--- config.mk ---
export PLATFORM = asap7
export DESIGN_NAME = data_mem_ctrl
export DESIGN_NICKNAME = d
export VERILOG_FILES = /design/src/rtl/data_mem_ctrl.sv
export SDC_FILE = /design/constraint.sdc
export NUM_CORES = 1
export LEC_CHECK = 0
export BUFFER_PORTS_ARGS = -buffer_cell BUFx2_ASAP7_75t_R
export CAP_MARGIN = 10
export CORE_MARGIN = 1
export CORE_UTILIZATION = 45
export CORNER = TC
export DETAILED_ROUTE_END_ITERATION = 12
export PLACE_DENSITY = 0.7
export SYNTH_ARGS = -nofsm -noshare
export SYNTH_HDL_FRONTEND = slang
export SYNTH_SLANG_ARGS = --single-unit
--- constraint.sdc ---
# times in ps, capacitances in fF
create_clock -name clk -period 2320 [get_ports clk]
set_clock_uncertainty 5 [all_clocks]
set_input_delay 348 -clock clk [delete_from_list [all_inputs] [get_ports clk]]
set_output_delay 348 -clock clk [all_outputs]
set_load 0.5 [all_outputs]
--- src/rtl/data_mem_ctrl.sv ---
// Initiator-side controller for the single-port data memory.
// Accepts read/write/clear-all requests over a valid/ready channel, drives the
// memory pins from registers only, and returns the result on a valid/ready
// response channel. One transaction is in flight at a time.
//
// Memory pins are registered, so they lag the state by one edge. The first
// edge in READ/WRITE/CLEAR raises the strobe. The edge that sees the strobe
// already high completes the access. This gives read/write responses two
// edges after the request handshake, and clear responses SIZE+1 edges after it.
module data_mem_ctrl #(
  parameter int unsigned WORDSIZE = 64,
  parameter int unsigned ADDR_W   = 5,
  parameter int unsigned SIZE     = 32
) (
  input  logic                clk,
  input  logic                reset,
  // request channel
  input  logic                req_valid,
  output logic                req_ready,
  input  logic [1:0]          req_cmd,
  input  logic [ADDR_W-1:0]   req_addr,
  input  logic [WORDSIZE-1:0] req_wdata,
  // response channel
  output logic                resp_valid,
  input  logic                resp_ready,
  output logic [WORDSIZE-1:0] resp_rdata,
  output logic                resp_err,
  // memory pins
  output logic [ADDR_W-1:0]   mem_addr,
  output logic [WORDSIZE-1:0] mem_wdata,
  output logic                mem_we,
  output logic                mem_re,
  input  logic [WORDSIZE-1:0] mem_rdata
);

  localparam logic [1:0] CmdRead  = 2'b00;
  localparam logic [1:0] CmdWrite = 2'b01;
  localparam logic [1:0] CmdClear = 2'b10;

  localparam logic [ADDR_W-1:0] LastAddr = ADDR_W'(SIZE - 1);

  typedef enum logic [2:0] {
    StIdle,
    StRead,
    StWrite,
    StClear,
    StResp
  } state_e;

  state_e              state;
  logic [1:0]          cmd_q;
  logic [ADDR_W-1:0]   addr_q;
  logic [WORDSIZE-1:0] wdata_q;
  logic [ADDR_W-1:0]   clr_cnt;

  // Controller FSM with all outputs registered.
  always_ff @(posedge clk or posedge reset) begin
    if (reset) begin
      state      <= StIdle;
      req_ready  <= 1'b1;
      resp_valid <= 1'b0;
      resp_rdata <= '0;
      resp_err   <= 1'b0;
      mem_addr   <= '0;
      mem_wdata  <= '0;
      mem_we     <= 1'b0;
      mem_re     <= 1'b0;
      clr_cnt    <= '0;
      cmd_q      <= '0;
      addr_q     <= '0;
      wdata_q    <= '0;
    end else begin
      case (state)
        StIdle: begin
          if (req_valid && req_ready) begin
            cmd_q     <= req_cmd;
            addr_q    <= req_addr;
            wdata_q   <= req_wdata;
            req_ready <= 1'b0;
            case (req_cmd)
              CmdRead:  state <= StRead;
              CmdWrite: state <= StWrite;
              CmdClear: state <= StClear;
              // Illegal command: no memory access. RESP raises valid and err.
              default:  state <= StResp;
            endcase
          end
        end

        StRead: begin
          if (!mem_re) begin
            mem_re   <= 1'b1;
            mem_addr <= addr_q;
          end else begin
            // Memory read is combinational while mem_re is high.
            mem_re     <= 1'b0;
            mem_addr   <= '0;
            resp_rdata <= mem_rdata;
            resp_err   <= 1'b0;
            resp_valid <= 1'b1;
            state      <= StResp;
          end
        end

        StWrite: begin
          if (!mem_we) begin
            mem_we    <= 1'b1;
            mem_addr  <= addr_q;
            mem_wdata <= wdata_q;
          end else begin
            mem_we     <= 1'b0;
            mem_addr   <= '0;
            mem_wdata  <= '0;
            resp_rdata <= '0;
            resp_err   <= 1'b0;
            resp_valid <= 1'b1;
            state      <= StResp;
          end
        end

        StClear: begin
          if (!mem_we) begin
            mem_we    <= 1'b1;
            mem_addr  <= '0;
            mem_wdata <= '0;
            clr_cnt   <= '0;
          end else if (clr_cnt == LastAddr) begin
            mem_we     <= 1'b0;
            mem_addr   <= '0;
            clr_cnt    <= '0;
            resp_rdata <= '0;
            resp_err   <= 1'b0;
            resp_valid <= 1'b1;
            state      <= StResp;
          end else begin
            // clr_cnt always equals the address currently being written.
            clr_cnt  <= clr_cnt + ADDR_W'(1);
            mem_addr <= clr_cnt + ADDR_W'(1);
          end
        end

        StResp: begin
          if (!resp_valid) begin
            // Only reached from an illegal command.
            resp_valid <= 1'b1;
            resp_rdata <= '0;
            resp_err   <= (cmd_q == 2'b11);
          end else if (resp_ready) begin
            resp_valid <= 1'b0;
            resp_err   <= 1'b0;
            req_ready  <= 1'b1;
            state      <= StIdle;
          end
        end

        default: begin
          state     <= StIdle;
          req_ready <= 1'b1;
        end
      endcase
    end
  end

endmodule
* Yosys cells after proc, flatten, opt, wreduce, memory -nomap -nowiden
Index checks and enable logic that the tools add are counted.
** Storage, ports and cells
- Flip-flop bits (word level) :: 217
- Output and inout port bits :: 138
- Word-level logic and storage cells :: 93
** Cells by class
- Add/subtract/negate cells :: 1
- Eq/ne operators :: 18
- Multiplexer cells :: 46
- Bitwise gates (word level) :: 1
- Reduce and logical (&&, ||, !) cells :: 14
** Operators by type and width (number)
- 2-to-1 mux 64 bit :: 7
- one-hot mux 64 bit (4 select lines) :: 1
- one-hot mux 64 bit (2 select lines) :: 1
- 2-to-1 mux 3 bit :: 7
- 2-to-1 mux 5 bit :: 4
- 2-to-1 mux 1 bit :: 19
- != test 2 bit (second input constant) :: 9
- one-hot mux 3 bit (5 select lines) :: 1
- one-hot mux 5 bit (3 select lines) :: 1
- AND reduction 6 bit :: 2
- one-hot mux 3 bit (3 select lines) :: 1
- one-hot mux 1 bit (4 select lines) :: 2
- AND reduction 7 bit :: 1
- == test 3 x 2 -> 1 bit (second input constant) :: 2
- adder 5 x 1 -> 5 bit (second input constant) :: 1
- == test 5 bit (second input constant) :: 1
- AND reduction 5 bit :: 1
- == test 2 bit (second input constant) :: 2
- AND reduction 2 bit :: 2
- AND reduction 4 bit :: 1
- nonzero test 4 bit :: 1
- == test 3 x 1 -> 1 bit (second input constant) :: 1
- == test 3 bit (second input constant) :: 1
- logical NOT 3 bit :: 1
- 10 further kinds :: 10

* Longest topological paths before layout
Gate-level depths: netlist (run 1).
- Word-level depth :: 4
- Gate-level depth with buffers :: 7
- Depth with buffers taken out :: 5

* Worst setup path before layout (run 1)
Ideal clock, no wire load.
- Kind :: input port to flip-flop
- Start :: input port req_valid
- End :: register addr_q[0]
- Data arrival time :: 514.1 ps
- Required time :: 2306.6 ps
- Path slack :: 1792.6 ps
- Stages on the path :: 6
- Buffers on the path :: 3
- Cell sequence :: INVx1 > OR4x1 > BUFx2 > BUFx2 > BUFx2 > OA21x2
** On the way
- Longest elaborated chain between the ends :: 2
** RTL lines
- start, declared :: line 18 : input logic req_valid,
- logical AND 1 bit :: line 75 : if (req_valid && req_ready) begin
- AND reduction 2 bit (no source line)
- end signal, assigned :: line 77 : addr_q <= req_addr;
- end, declared :: line 52 : logic [ADDR_W-1:0] addr_q;
Every way passes these cells.
A chain may end at the register's enable or synchronous reset.

==> out/results.ini, run 1 <==
[status]
status=finished, final reports clean

[yosys]
syn-cell-area_sq_um=141
synth.largest_area_cell=DFFASRHQNx1
synthTopCellsByArea=DFFASRHQNx1 58%, OAI22x1 6.8%, INVx1 6.6%, OA21x2 5.7%, OAI21x1 5.7%
synth_cell_types=28
syn_area_per_cell_sq_um=0.158
synth_seq_cells=217
yosysWarnings=1
yosysSeqAreaShare_pct=58.3
synth_cells=893
yosysTopAreaCellShare_pct=58.3

[timing]
period_needed_ps=616
timing.final.crit_share_pct=26.6
max_freq_mhz=1620
whs_ps=48.3
worst_pin_slew_ps=244
maxSlewHeadroom_pct=23.9
slew_violations=0
hold_viol_final=0
setup_viol=0
rsz0062_at_grt=false
tns_ps=0

[global_route]
grt_pass1_vias=9076
grt_max_degree=145
grt_overflow=0
grt_util_all_layers_pct=9.22
grt_pass1_wl_um=4720

[drt]
drtIter0Drc=278
wl_per_cell_um=1.98
first_pass_iters=3
drc=0
vias=9778
wirelength_um=3000
antenna_left=0
via_per_inst=6.47

[layout]
final_common_cell=BUFx2
nets=1502
fillers=1623
drive_gt1_share_pct=31.1
design_area_sq_um=178
mostFrequentLayoutCells=284 x BUFx2, 217 x DFFASRHQNx1, 217 x TIEHIx1, 211 x INVx1, 79 x OA21x2
n_antenna_cell=0
layout-area-overhead-vs-synth_pct=26.3

[floorplanning]
row_count=65
die_y_um=19.7
io_pins=277
die_x_um=19.7
core_sq_um=310
start_util_pct=45.5
die_area_sq_um=388

[setup_path]
r2r_setup_slack_ps=1784
cp.arrival_ps=730
cp-start-kind=input pin
required_ps=2434
endpoint_kind=async pin
critPathKind=input pin to async pin
crit_fanout=79

[clocking]
cts_buffer_depth=3
cts_root_buf=BUFx4
ctsResizeCount=0
cts_sinks=217
post_cts.repair.setup_buffers=0
clock_latency_ps=98
clkTransAtPathRegs_ps=16
cts_tree=built
cts_made_buffers=26
cts_hold_buffers=0
cts_max_level=1

[power_and_ir_drop]
seq_power_share_pct=42.2
clkPwrFrac_pct=18.9
power.internal_uw=334
vdd_drop_max_v=0.000941
pwr_density_cell_nw_per_um2=2900
pwr-share-comb_pct=39.0
power.switching_uw=182
swShare_pct=35.2
power_leakage_uw=0.113
finalPower_uw=516

[placement]
place_area_sq_um=170
io_buffers=276
dpl.hpwl_um=2050
place.gp.congestion=0.557

[hold_path]
min_path_type=flip-flop to flip-flop

[job]
cap_violations=0

[registers in the layout (all words and copies together), names as in the netlist, 2 cells and up]
register	flops
cmd_q	2
clr_cnt	5
wdata_q	64
state	3
mem_addr	5
addr_q	5
resp_rdata	64
mem_wdata	64
[critical path: stages]
cell and delay (ps):
BUFx2 19, INVx4 58, BUFx3 108, BUFx3 122
[cell families (layout without fill, tap and decap cells)]
group,after synthesis,after routing,synth area share (%)
compound gates,234,234,20.0
xor+xnor,4,4,0.455
buf+inv,272,545,10.1
flops,217,217,58.3
other cells,1,217,0.0310
simple gates,165,165,11.1
[through the flow]
stage	instances	utilization [%]	worst slack, ps
floorplan	1109	-	1143
global placement	1464	55.0	1635
detailed placement	1464	55.0	1626
CTS	1511	57.3	1708
global route	1512	57.5	1697
finish	1512	57.5	1704
[cell usage after synthesis]
library cell,n
OR5x1,3
OR2x2,2
AO32x1,2
BUFx3,4
XNOR2x2,3
AOI211x1,1
OR3x1,3
AND2x2,3
OAI22x1,66
AND3x1,4
AO21x1,3
NOR2x2,1
OAI21x1,69
BUFx6f,7
NAND2x1,75
AO31x2,1
AOI22x1,1
INVx1,212
OA21x2,79
AOI21x1,7
NOR2x1,1
OA211x2,5
OR4x1,72
AND4x2,1
BUFx2,49
DFFASRHQNx1,217
XOR2x2,1
TIEHIx1,1
[power groups by stage]
stage               combinational [uW]  clock [uW]  sequential, uW
CTS                                202        98.6             218
floorplan                          160           0             215
finish                             201        97.4             217
detailed placement                 201           0             220
global placement                   199           0             220
global route                       213         103             221
[layout make-up]
| class | count | area [sq um] | share of cell area (%) |
|---|---|---|---|
| tie cells | 217 | 9.49 | 5.33 |
| multi-input cells | 403 | 44.5 | 25.0 |
| repair buffers | 286 | 21.5 | 12.0 |
| clock buffers | 47 | 7.30 | 4.10 |
| well taps | 130 | 3.79 | 2.13 |
| flip-flops and latches | 217 | 82.3 | 46.2 |
| inverters | 212 | 9.32 | 5.23 |
[layer usage]
| layer | routed length (um) | global-route usage, % | share of wire, % | vias up |
|---|---|---|---|---|
| M1 | - | - | - | 3620 |
| M2 | 1100 | 22.9 | 37 | 5309 |
| M3 | 1340 | 16.9 | 45 | 677 |
| M4 | 382 | 3.01 | 13 | 172 |
| M5 | 171 | 2.96 | 5.7 | 0 |
| M6 | 0 | 0 | 0 | 0 |
| M7 | 0 | 0 | 0 | - |
[final timing paths]
kind                                         start                    endpoint  cells past startpoint
max                                          reset   mem_wdata[54]$_DFFE_PP0P_                      4
min                        wdata_q[30]$_DFFE_PP0P_   mem_wdata[30]$_DFFE_PP0P_                      1
max reg2reg                   state[1]$_DFFE_PP0P_   mem_wdata[19]$_DFFE_PP0P_                      6
min reg2reg                wdata_q[30]$_DFFE_PP0P_   mem_wdata[30]$_DFFE_PP0P_                      1
max in group clk                mem_we$_DFFE_PP0P_                      mem_we                      2
min in group asynchronous                    reset  resp_rdata[18]$_DFFE_PP0P_                      2
Power figures use the tool's default switching activity.
==> inputs of run 2 (changes only) <==
- PLACE_DENSITY: 0.7 -> 0.73
- clock period: 2320 -> 550 ps (I/O delays scaled with it)
==> run 2 against run 1 <==
  * Sequential share of layout area decreased by 1.3 points
  * Design area is 2.9% higher
  * Register-to-register slack worse by 1700 ps
  * Setup slack got worse by 1600 ps
  * Non-clock buffer count increased by 74
  * Global-route usage about the same
  * Clock power increased to 4.0 times the previous value
  * Routed wire length grew 1.9%
  * Final cell count is 4.6% higher
==> out/results.ini, run 2 (same netlist as run 1, synthesis figures left out) <==
[clocking]
clock_latency_ps=98  ; about the same
cts_root_buf=BUFx4
cts_tree=built
cts_sinks=217  ; unchanged
cts_buffer_depth=3  ; unchanged
cts_made_buffers=26  ; unchanged
cts_max_level=1  ; unchanged
clkTransAtPathRegs_ps=15  ; about the same

[floorplanning]
die_area_sq_um=388  ; unchanged
core_sq_um=310  ; unchanged
die_x_um=19.7  ; unchanged
row_count=65  ; unchanged
die_y_um=19.7  ; unchanged
start_util_pct=45.5  ; unchanged
io_pins=277  ; unchanged

[setup_path]
worst_r2r_path_depth=6  ; unchanged
cp-start-kind=flip-flop
crit_fanout=104  ; +32%
required_ps=621  ; -1813 ps
r2r_start=state[2]$_DFFE_PP0P_
path_delay_family=buffers and inverters
critPathKind=flip-flop to flip-flop
r2r_end=wdata_q[30]$_DFFE_PP0P_
critPathMaxStageDelay_ps=105  ; -17 ps
cp.arrival_ps=500  ; -230 ps
cp.buffers_inverters=3  ; -1
r2r_setup_slack_ps=122  ; -1662 ps
endpoint_kind=flip-flop
crit_slowest_cell=DFFASRHQNx1
cp_cell_sequence=INVx1 > OR4x1 > BUFx10 > BUFx24 > NAND2x1 > OA21x2

[timing]
rsz0062_at_grt=false
max_freq_mhz=2330
hold_viol_final=0  ; unchanged
worst_pin_slew_ps=237  ; -6.39 ps
maxSlewHeadroom_pct=25.9  ; +2.0 points
period_needed_ps=428
final.setup.worst_slack_ps=122  ; -1582 ps
timing.final.crit_share_pct=77.9
slew_violations=0  ; unchanged
tns_ps=0  ; unchanged
setup_viol=0  ; unchanged

[power_and_ir_drop]
pwr-share-comb_pct=39.5  ; +0.5 points
finalPower_uw=2170  ; +320%
power_leakage_uw=0.119  ; +4.6%
swShare_pct=35.4  ; +0.19 points
clkPwrFrac_pct=18.1  ; -0.8 points
seq_power_share_pct=42.4  ; +0.2 points
power.switching_uw=767  ; +320%
vdd_drop_max_v=0.00472  ; +400%
pwr_density_cell_nw_per_um2=11800  ; +310%
power.internal_uw=1400  ; +320%

[drt]
routed-wl-m3_um=1370  ; +2.1%
drtIter0Drc=281  ; +1.1%
vias=10131  ; +3.6%
wl_m2_um=1140  ; +3.8%
wl_m4_um=393  ; +2.9%
drc=0  ; unchanged
antenna_left=0  ; unchanged
wirelength_um=3050  ; +1.9%
via_per_inst=6.41  ; -0.91%
wl_per_cell_um=1.93  ; -2.6%
first_pass_iters=5  ; +2

[hold_path]
worst_hold_startpoint=req_cmd[1]
min_path_cells=2  ; +1
holdPathEnd=cmd_q[1]$_DFFE_PP0P_
min_path_type=input pin to flip-flop

[layout]
drive_gt1_share_pct=34.4  ; +3.3 points
n_antenna_cell=0  ; unchanged
multiInputGateArea_sq_um=44.5  ; unchanged
final_common_cell=BUFx2
fillers=1553  ; -4.3%
layout-area-overhead-vs-synth_pct=30.0
reg_top3=mem_wdata x64, resp_rdata x64, wdata_q x64
nets=1576  ; +4.9%
register_area_sq_um=82.3  ; unchanged
mostFrequentLayoutCells=354 x BUFx2, 217 x DFFASRHQNx1, 217 x TIEHIx1, 211 x INVx1, 79 x OA21x2

[global_route]
grt_pass1_vias=9256  ; +2.0%
grt_pass1_wl_um=4760  ; +0.87%
grt_util_all_layers_pct=9.23  ; +0.013 points
grt_max_degree=145  ; unchanged
grt_overflow=0  ; unchanged

[placement]
post-place-ws_ps=154  ; -1473 ps
dpl.hpwl_um=2090  ; +1.7%
io_buffers=276  ; unchanged
place.gp.congestion=0.572  ; +2.6%

[job]
cap_violations=0  ; unchanged

[status]
status=finished, final reports clean

==> run 2: changes by cell type in the layout (fill, tap and decap cells not counted), sizes merged <==
cell and change:
BUF +69
==> run 2: worst max-delay path by stage <==
| stage | slack [ps] | cells past startpoint | start | end |
|---|---|---|---|---|
| 2_1_floorplan | 49 | 1 | reset | req_ready$_DFFE_PP1P_ |
| 3_3_place_gp | 158 | 6 | state[0]$_DFFE_PP0P_ | resp_rdata[61]$_DFFE_PP0P_ |
| 3_5_place_dp | 154 | 6 | state[0]$_DFFE_PP0P_ | resp_rdata[56]$_DFFE_PP0P_ |
| 4_1_cts | 155 | 6 | state[0]$_DFFE_PP0P_ | resp_rdata[50]$_DFFE_PP0P_ |
| 5_1_grt | 124 | 6 | state[2]$_DFFE_PP0P_ | wdata_q[34]$_DFFE_PP0P_ |
| 6_report | 122 | 6 | state[2]$_DFFE_PP0P_ | wdata_q[30]$_DFFE_PP0P_ |
==> run 2: per-stage QoR <==
| stage | hold slack [ps] | instance area, sq um | util [%] | std cells |
|---|---|---|---|---|
| floorplan | 49.8 | 150 | - | 1109 |
| global placement | 51.1 | 171 | 55.1 | 1467 |
| detailed placement | 51.6 | 171 | 55.1 | 1467 |
| CTS | 0.00203 | 182 | 58.7 | 1567 |
| global route | 0.442 | 183 | 59.1 | 1581 |
| finish | 7.46 | 183 | 59.1 | 1581 |
==> run 2: power groups by stage <==
stage	Clock, uW	Combinational, uW	Sequential (uW)
after CTS	398	854	919
after detailed placement	0	845	928
after floorplan	0	673	903
after global placement	0	836	926
final	393	856	920
after global routing	413	903	933
==> run 2: layout make-up <==
cell class,instances,share of cell area [%]
multi-input combinational,403,24.3
sequential,217,44.9
tie,217,5.18
clock buffer,42,3.69
tap,130,2.07
inverter,212,5.09
timing repair buffer,360,14.8
==> run 2: per-layer routing <==
| layer | GRT usage (%) | part of all wire (%) | vias up |
|---|---|---|---|
| M6 | 0 | 0 | 0 |
| M2 | 22.6 | 37 | 5499 |
| M4 | 3.32 | 13 | 163 |
| M3 | 17.1 | 45 | 706 |
| M1 | - | - | 3763 |
| M7 | 0 | 0 | - |
| M5 | 2.68 | 4.8 | 0 |
==> run 2: timing repair <==
action                    in CTS  in global routing
setup buffers                  0                  0
hold endpoints to repair      58                 13
hold buffers                  58                 13
gates resized for setup        0                  0
==> inputs of run 3 (changes only) <==
- ABC_AREA: unset -> 1
- PLACE_DENSITY: 0.73 -> 0.69
- clock period: 550 -> 420 ps (I/O delays scaled with it)
==> run 3 against run 2 <==
  * Final cell count is 19% higher
  * Power is 54% higher
  * Sequential share of layout area is 7.4 points lower
  * Sequential power is 14% higher
  * Routed wire length is 21% higher
  * Critical path depth is 1 lower
  * Clock power is 25% higher
  * First-iteration DRC count is 14% lower
  * Synthesized cell count is 19% higher
  * Non-clock buffer count is 137 higher
  * Synthesized area is 20% higher
  * Via count is 21% higher
==> out/results.ini, run 3 <==
[yosys]
yosysWarnings=1  ; unchanged
yosysSeqAreaShare_pct=48.7  ; -9.6 points
async_reset_ff_share_pct=100  ; unchanged
synth_seq_cells=217  ; unchanged
yosysTopAreaCellShare_pct=48.7  ; -9.6 points
synthTopCellsByArea=DFFASRHQNx1 49%, NAND3x2 10%, INVx1 5.8%, NAND2x2 5.4%, OAI21x1 5.2%
syn-cell-area_sq_um=169  ; +20%
syn_area_per_cell_sq_um=0.159  ; +0.55%
synth_most_common_cell=INVx1
synth_cells=1063  ; +19%
synth_common_cells=224 x INVx1, 217 x DFFASRHQNx1, 84 x NOR2x1
ys_dominant_reg_cell=DFFASRHQNx1
synth.largest_area_cell=DFFASRHQNx1
synth_cell_types=31  ; +11%

[clocking]
cts_max_level=1  ; unchanged
cts_hold_buffers=163  ; +180%
cts_root_buf=BUFx4
cts_made_buffers=27  ; +3.8%
cts_tree=built
cts_buffer_depth=3  ; unchanged
clock_latency_ps=101  ; +4 ps
ctsResizeCount=0  ; unchanged
cts_sinks=217  ; unchanged
post_cts.repair.setup_buffers=0  ; unchanged
clkTransAtPathRegs_ps=15  ; about the same

[drt]
antenna_left=0  ; unchanged
wl_per_cell_um=1.96  ; +1.7%
wirelength_um=3700  ; +21%
first_pass_iters=4  ; -1
drc=0  ; unchanged
drtIter0Drc=242  ; -14%
via_per_inst=6.47  ; +1.0%
vias=12215  ; +21%

[timing]
setup_viol=0  ; unchanged
maxSlewHeadroom_pct=12.7  ; -13 points
period_needed_ps=374  ; -54.3 ps
tns_ps=0  ; unchanged
slew_violations=0  ; unchanged
worst_pin_slew_ps=279  ; +42.2 ps
rsz0062_at_grt=false
max_freq_mhz=2670  ; +15%
timing.final.crit_share_pct=89.1  ; +11 points
hold_viol_final=0  ; unchanged

[setup_path]
critPathKind=flip-flop to flip-flop
path_delay_family=simple AND/OR/NAND/NOR gates
cp_num_cells=5  ; -1
critPathMaxStageDelay_ps=110  ; +5 ps
crit_slowest_cell=DFFASRHQNx1
crit_fanout=35  ; -66%
r2r_end=resp_rdata[60]$_DFFE_PP0P_
r2r_start=state[2]$_DFFE_PP0P_
worst_r2r_path_depth=5  ; -1
cp-start-kind=flip-flop
cp.arrival_ps=448  ; -52 ps
required_ps=494  ; -127 ps
r2r_setup_slack_ps=46  ; -76 ps
cp.buffers_inverters=1  ; -2
endpoint_kind=flip-flop
cp_cell_sequence=NOR2x2 > NAND2x1 > BUFx6f > NAND3x2 > NAND2x2

[floorplanning]
io_pins=277  ; unchanged
die_x_um=21.4  ; +8.4%
start_util_pct=45.5  ; about the same
core_sq_um=371  ; +20%
row_count=71  ; +9.2%
die_area_sq_um=456  ; +18%
die_y_um=21.4  ; +8.4%

[layout]
design_area_sq_um=219  ; +20%
mostFrequentLayoutCells=485 x BUFx2, 221 x INVx1, 217 x DFFASRHQNx1, 217 x TIEHIx1, 84 x NOR2x1
reg_top3=mem_wdata x64, resp_rdata x64, wdata_q x64
fillers=1799  ; +16%
nets=1867  ; +18%
layout-area-overhead-vs-synth_pct=30.0  ; about the same
n_antenna_cell=0  ; unchanged
multiInputGateArea_sq_um=69.1  ; +55%
final_common_cell=BUFx2
drive_gt1_share_pct=39.4  ; +5.0 points
register_area_sq_um=82.3  ; unchanged

[status]
status=finished, final reports clean

[placement]
place.gp.congestion=0.550  ; -3.8%
dpl.hpwl_um=2480  ; +19%
place_area_sq_um=199  ; +16%
io_buffers=276  ; unchanged

[hold_path]
holdPathEnd=resp_rdata[59]$_DFFE_PP0P_
worst_hold_startpoint=mem_rdata[59]
min_path_cells=4  ; +2
min_path_type=input pin to flip-flop

[power_and_ir_drop]
swShare_pct=43.0  ; +7.6 points
clkPwrFrac_pct=14.7  ; -3.4 points
power.switching_uw=1440  ; +88%
power_leakage_uw=0.143  ; +20%
pwr-share-comb_pct=54.0  ; +15 points
seq_power_share_pct=31.3  ; -11 points
vdd_drop_max_v=0.00705  ; +49%
pwr_density_cell_nw_per_um2=15300  ; +29%
power.internal_uw=1910  ; +36%

[global_route]
grt_pass1_wl_um=5870  ; +23%
grt_pass1_vias=11393  ; +23%
grt_max_degree=87  ; -40%
grt_util_all_layers_pct=9.73  ; +0.50 points
grt_overflow=0  ; unchanged

[job]
cap_violations=0  ; unchanged

[run 3: cell count changes after synthesis, sizes merged, moves of 17 or more]
cell	before	now
AND3	4	66
OA21	79	2
NAND3	0	68
OR4	72	1
NOR2	2	86
AO21	3	80
AO32	2	64
OAI22	66	0
BUF	60	77
[run 3: kinds of logic (layout without fill, tap and decap cells)]
logic type,after synthesis,count (layout),share of synthesized area (%)
xor+xnor,5,5,0.475
buf+inv,303,769,10.3
flops,217,217,48.7
other cells,1,217,0.0259
compound gates,230,230,14.6
simple gates,307,307,25.9
[run 3: layer usage]
| layer | track usage (%) | vias up | share of wire (%) | routed length (um) |
|---|---|---|---|---|
| M4 | 3.55 | 174 | 13 | 476 |
| M1 | - | 4459 | - | - |
| M2 | 23.1 | 6691 | 35 | 1310 |
| M6 | 0 | 0 | 0 | 0 |
| M7 | 0 | - | 0 | 0 |
| M3 | 18.9 | 891 | 48 | 1760 |
| M5 | 2.46 | 0 | 4.1 | 153 |
[run 3: how the worst max path moves through the flow]
stage,slack [ps],start,to
floorplan,75,reset,req_ready$_DFFE_PP1P_
global placement,63,state[2]$_DFFE_PP0P_,resp_rdata[42]$_DFFE_PP0P_
detailed placement,54,state[2]$_DFFE_PP0P_,resp_rdata[63]$_DFFE_PP0P_
CTS,54,state[2]$_DFFE_PP0P_,resp_rdata[4]$_DFFE_PP0P_
global route,35,state[2]$_DFFE_PP0P_,resp_rdata[36]$_DFFE_PP0P_
finish,46,state[2]$_DFFE_PP0P_,resp_rdata[60]$_DFFE_PP0P_
[run 3: power groups by stage]
stage	registers (uW)	logic, uW	clock network [uW]
after floorplan	1040	1550	0
after global placement	1060	1770	0
after detailed placement	1060	1780	0
after CTS	1050	1810	497
after global routing	1060	1910	518
final	1050	1810	491
[run 3: final cells by class]
cell class / count / area share [%]
tie cells: 217 / 4.33
repair buffers: 497 / 17.3
well taps: 142 / 1.89
clock inverters: 1 / 0.0532
inverters: 226 / 4.58
clock buffers: 45 / 2.89
flip-flops and latches: 217 / 37.5
multi-input cells: 542 / 31.5
[run 3: stage by stage]
step	hold WS, ps	std cells	worst slack, ps	util [%]	total power [uW]
after floorplan	50.3	1279	74.9	-	2600
after detailed placement	52.8	1645	53.5	53.6	2840
after global placement	52.1	1645	63.0	53.6	2820
after global routing	0.437	1887	34.9	59.2	3490
final	4.57	1887	45.9	59.2	3350
after CTS	0.0216	1854	54.2	58.5	3360
[run 3: tightest hold or removal path: cells and delay by family]
kind	cells	cell delay, ps
and+or+nand+nor	3	47
buffers and inverters	1	15
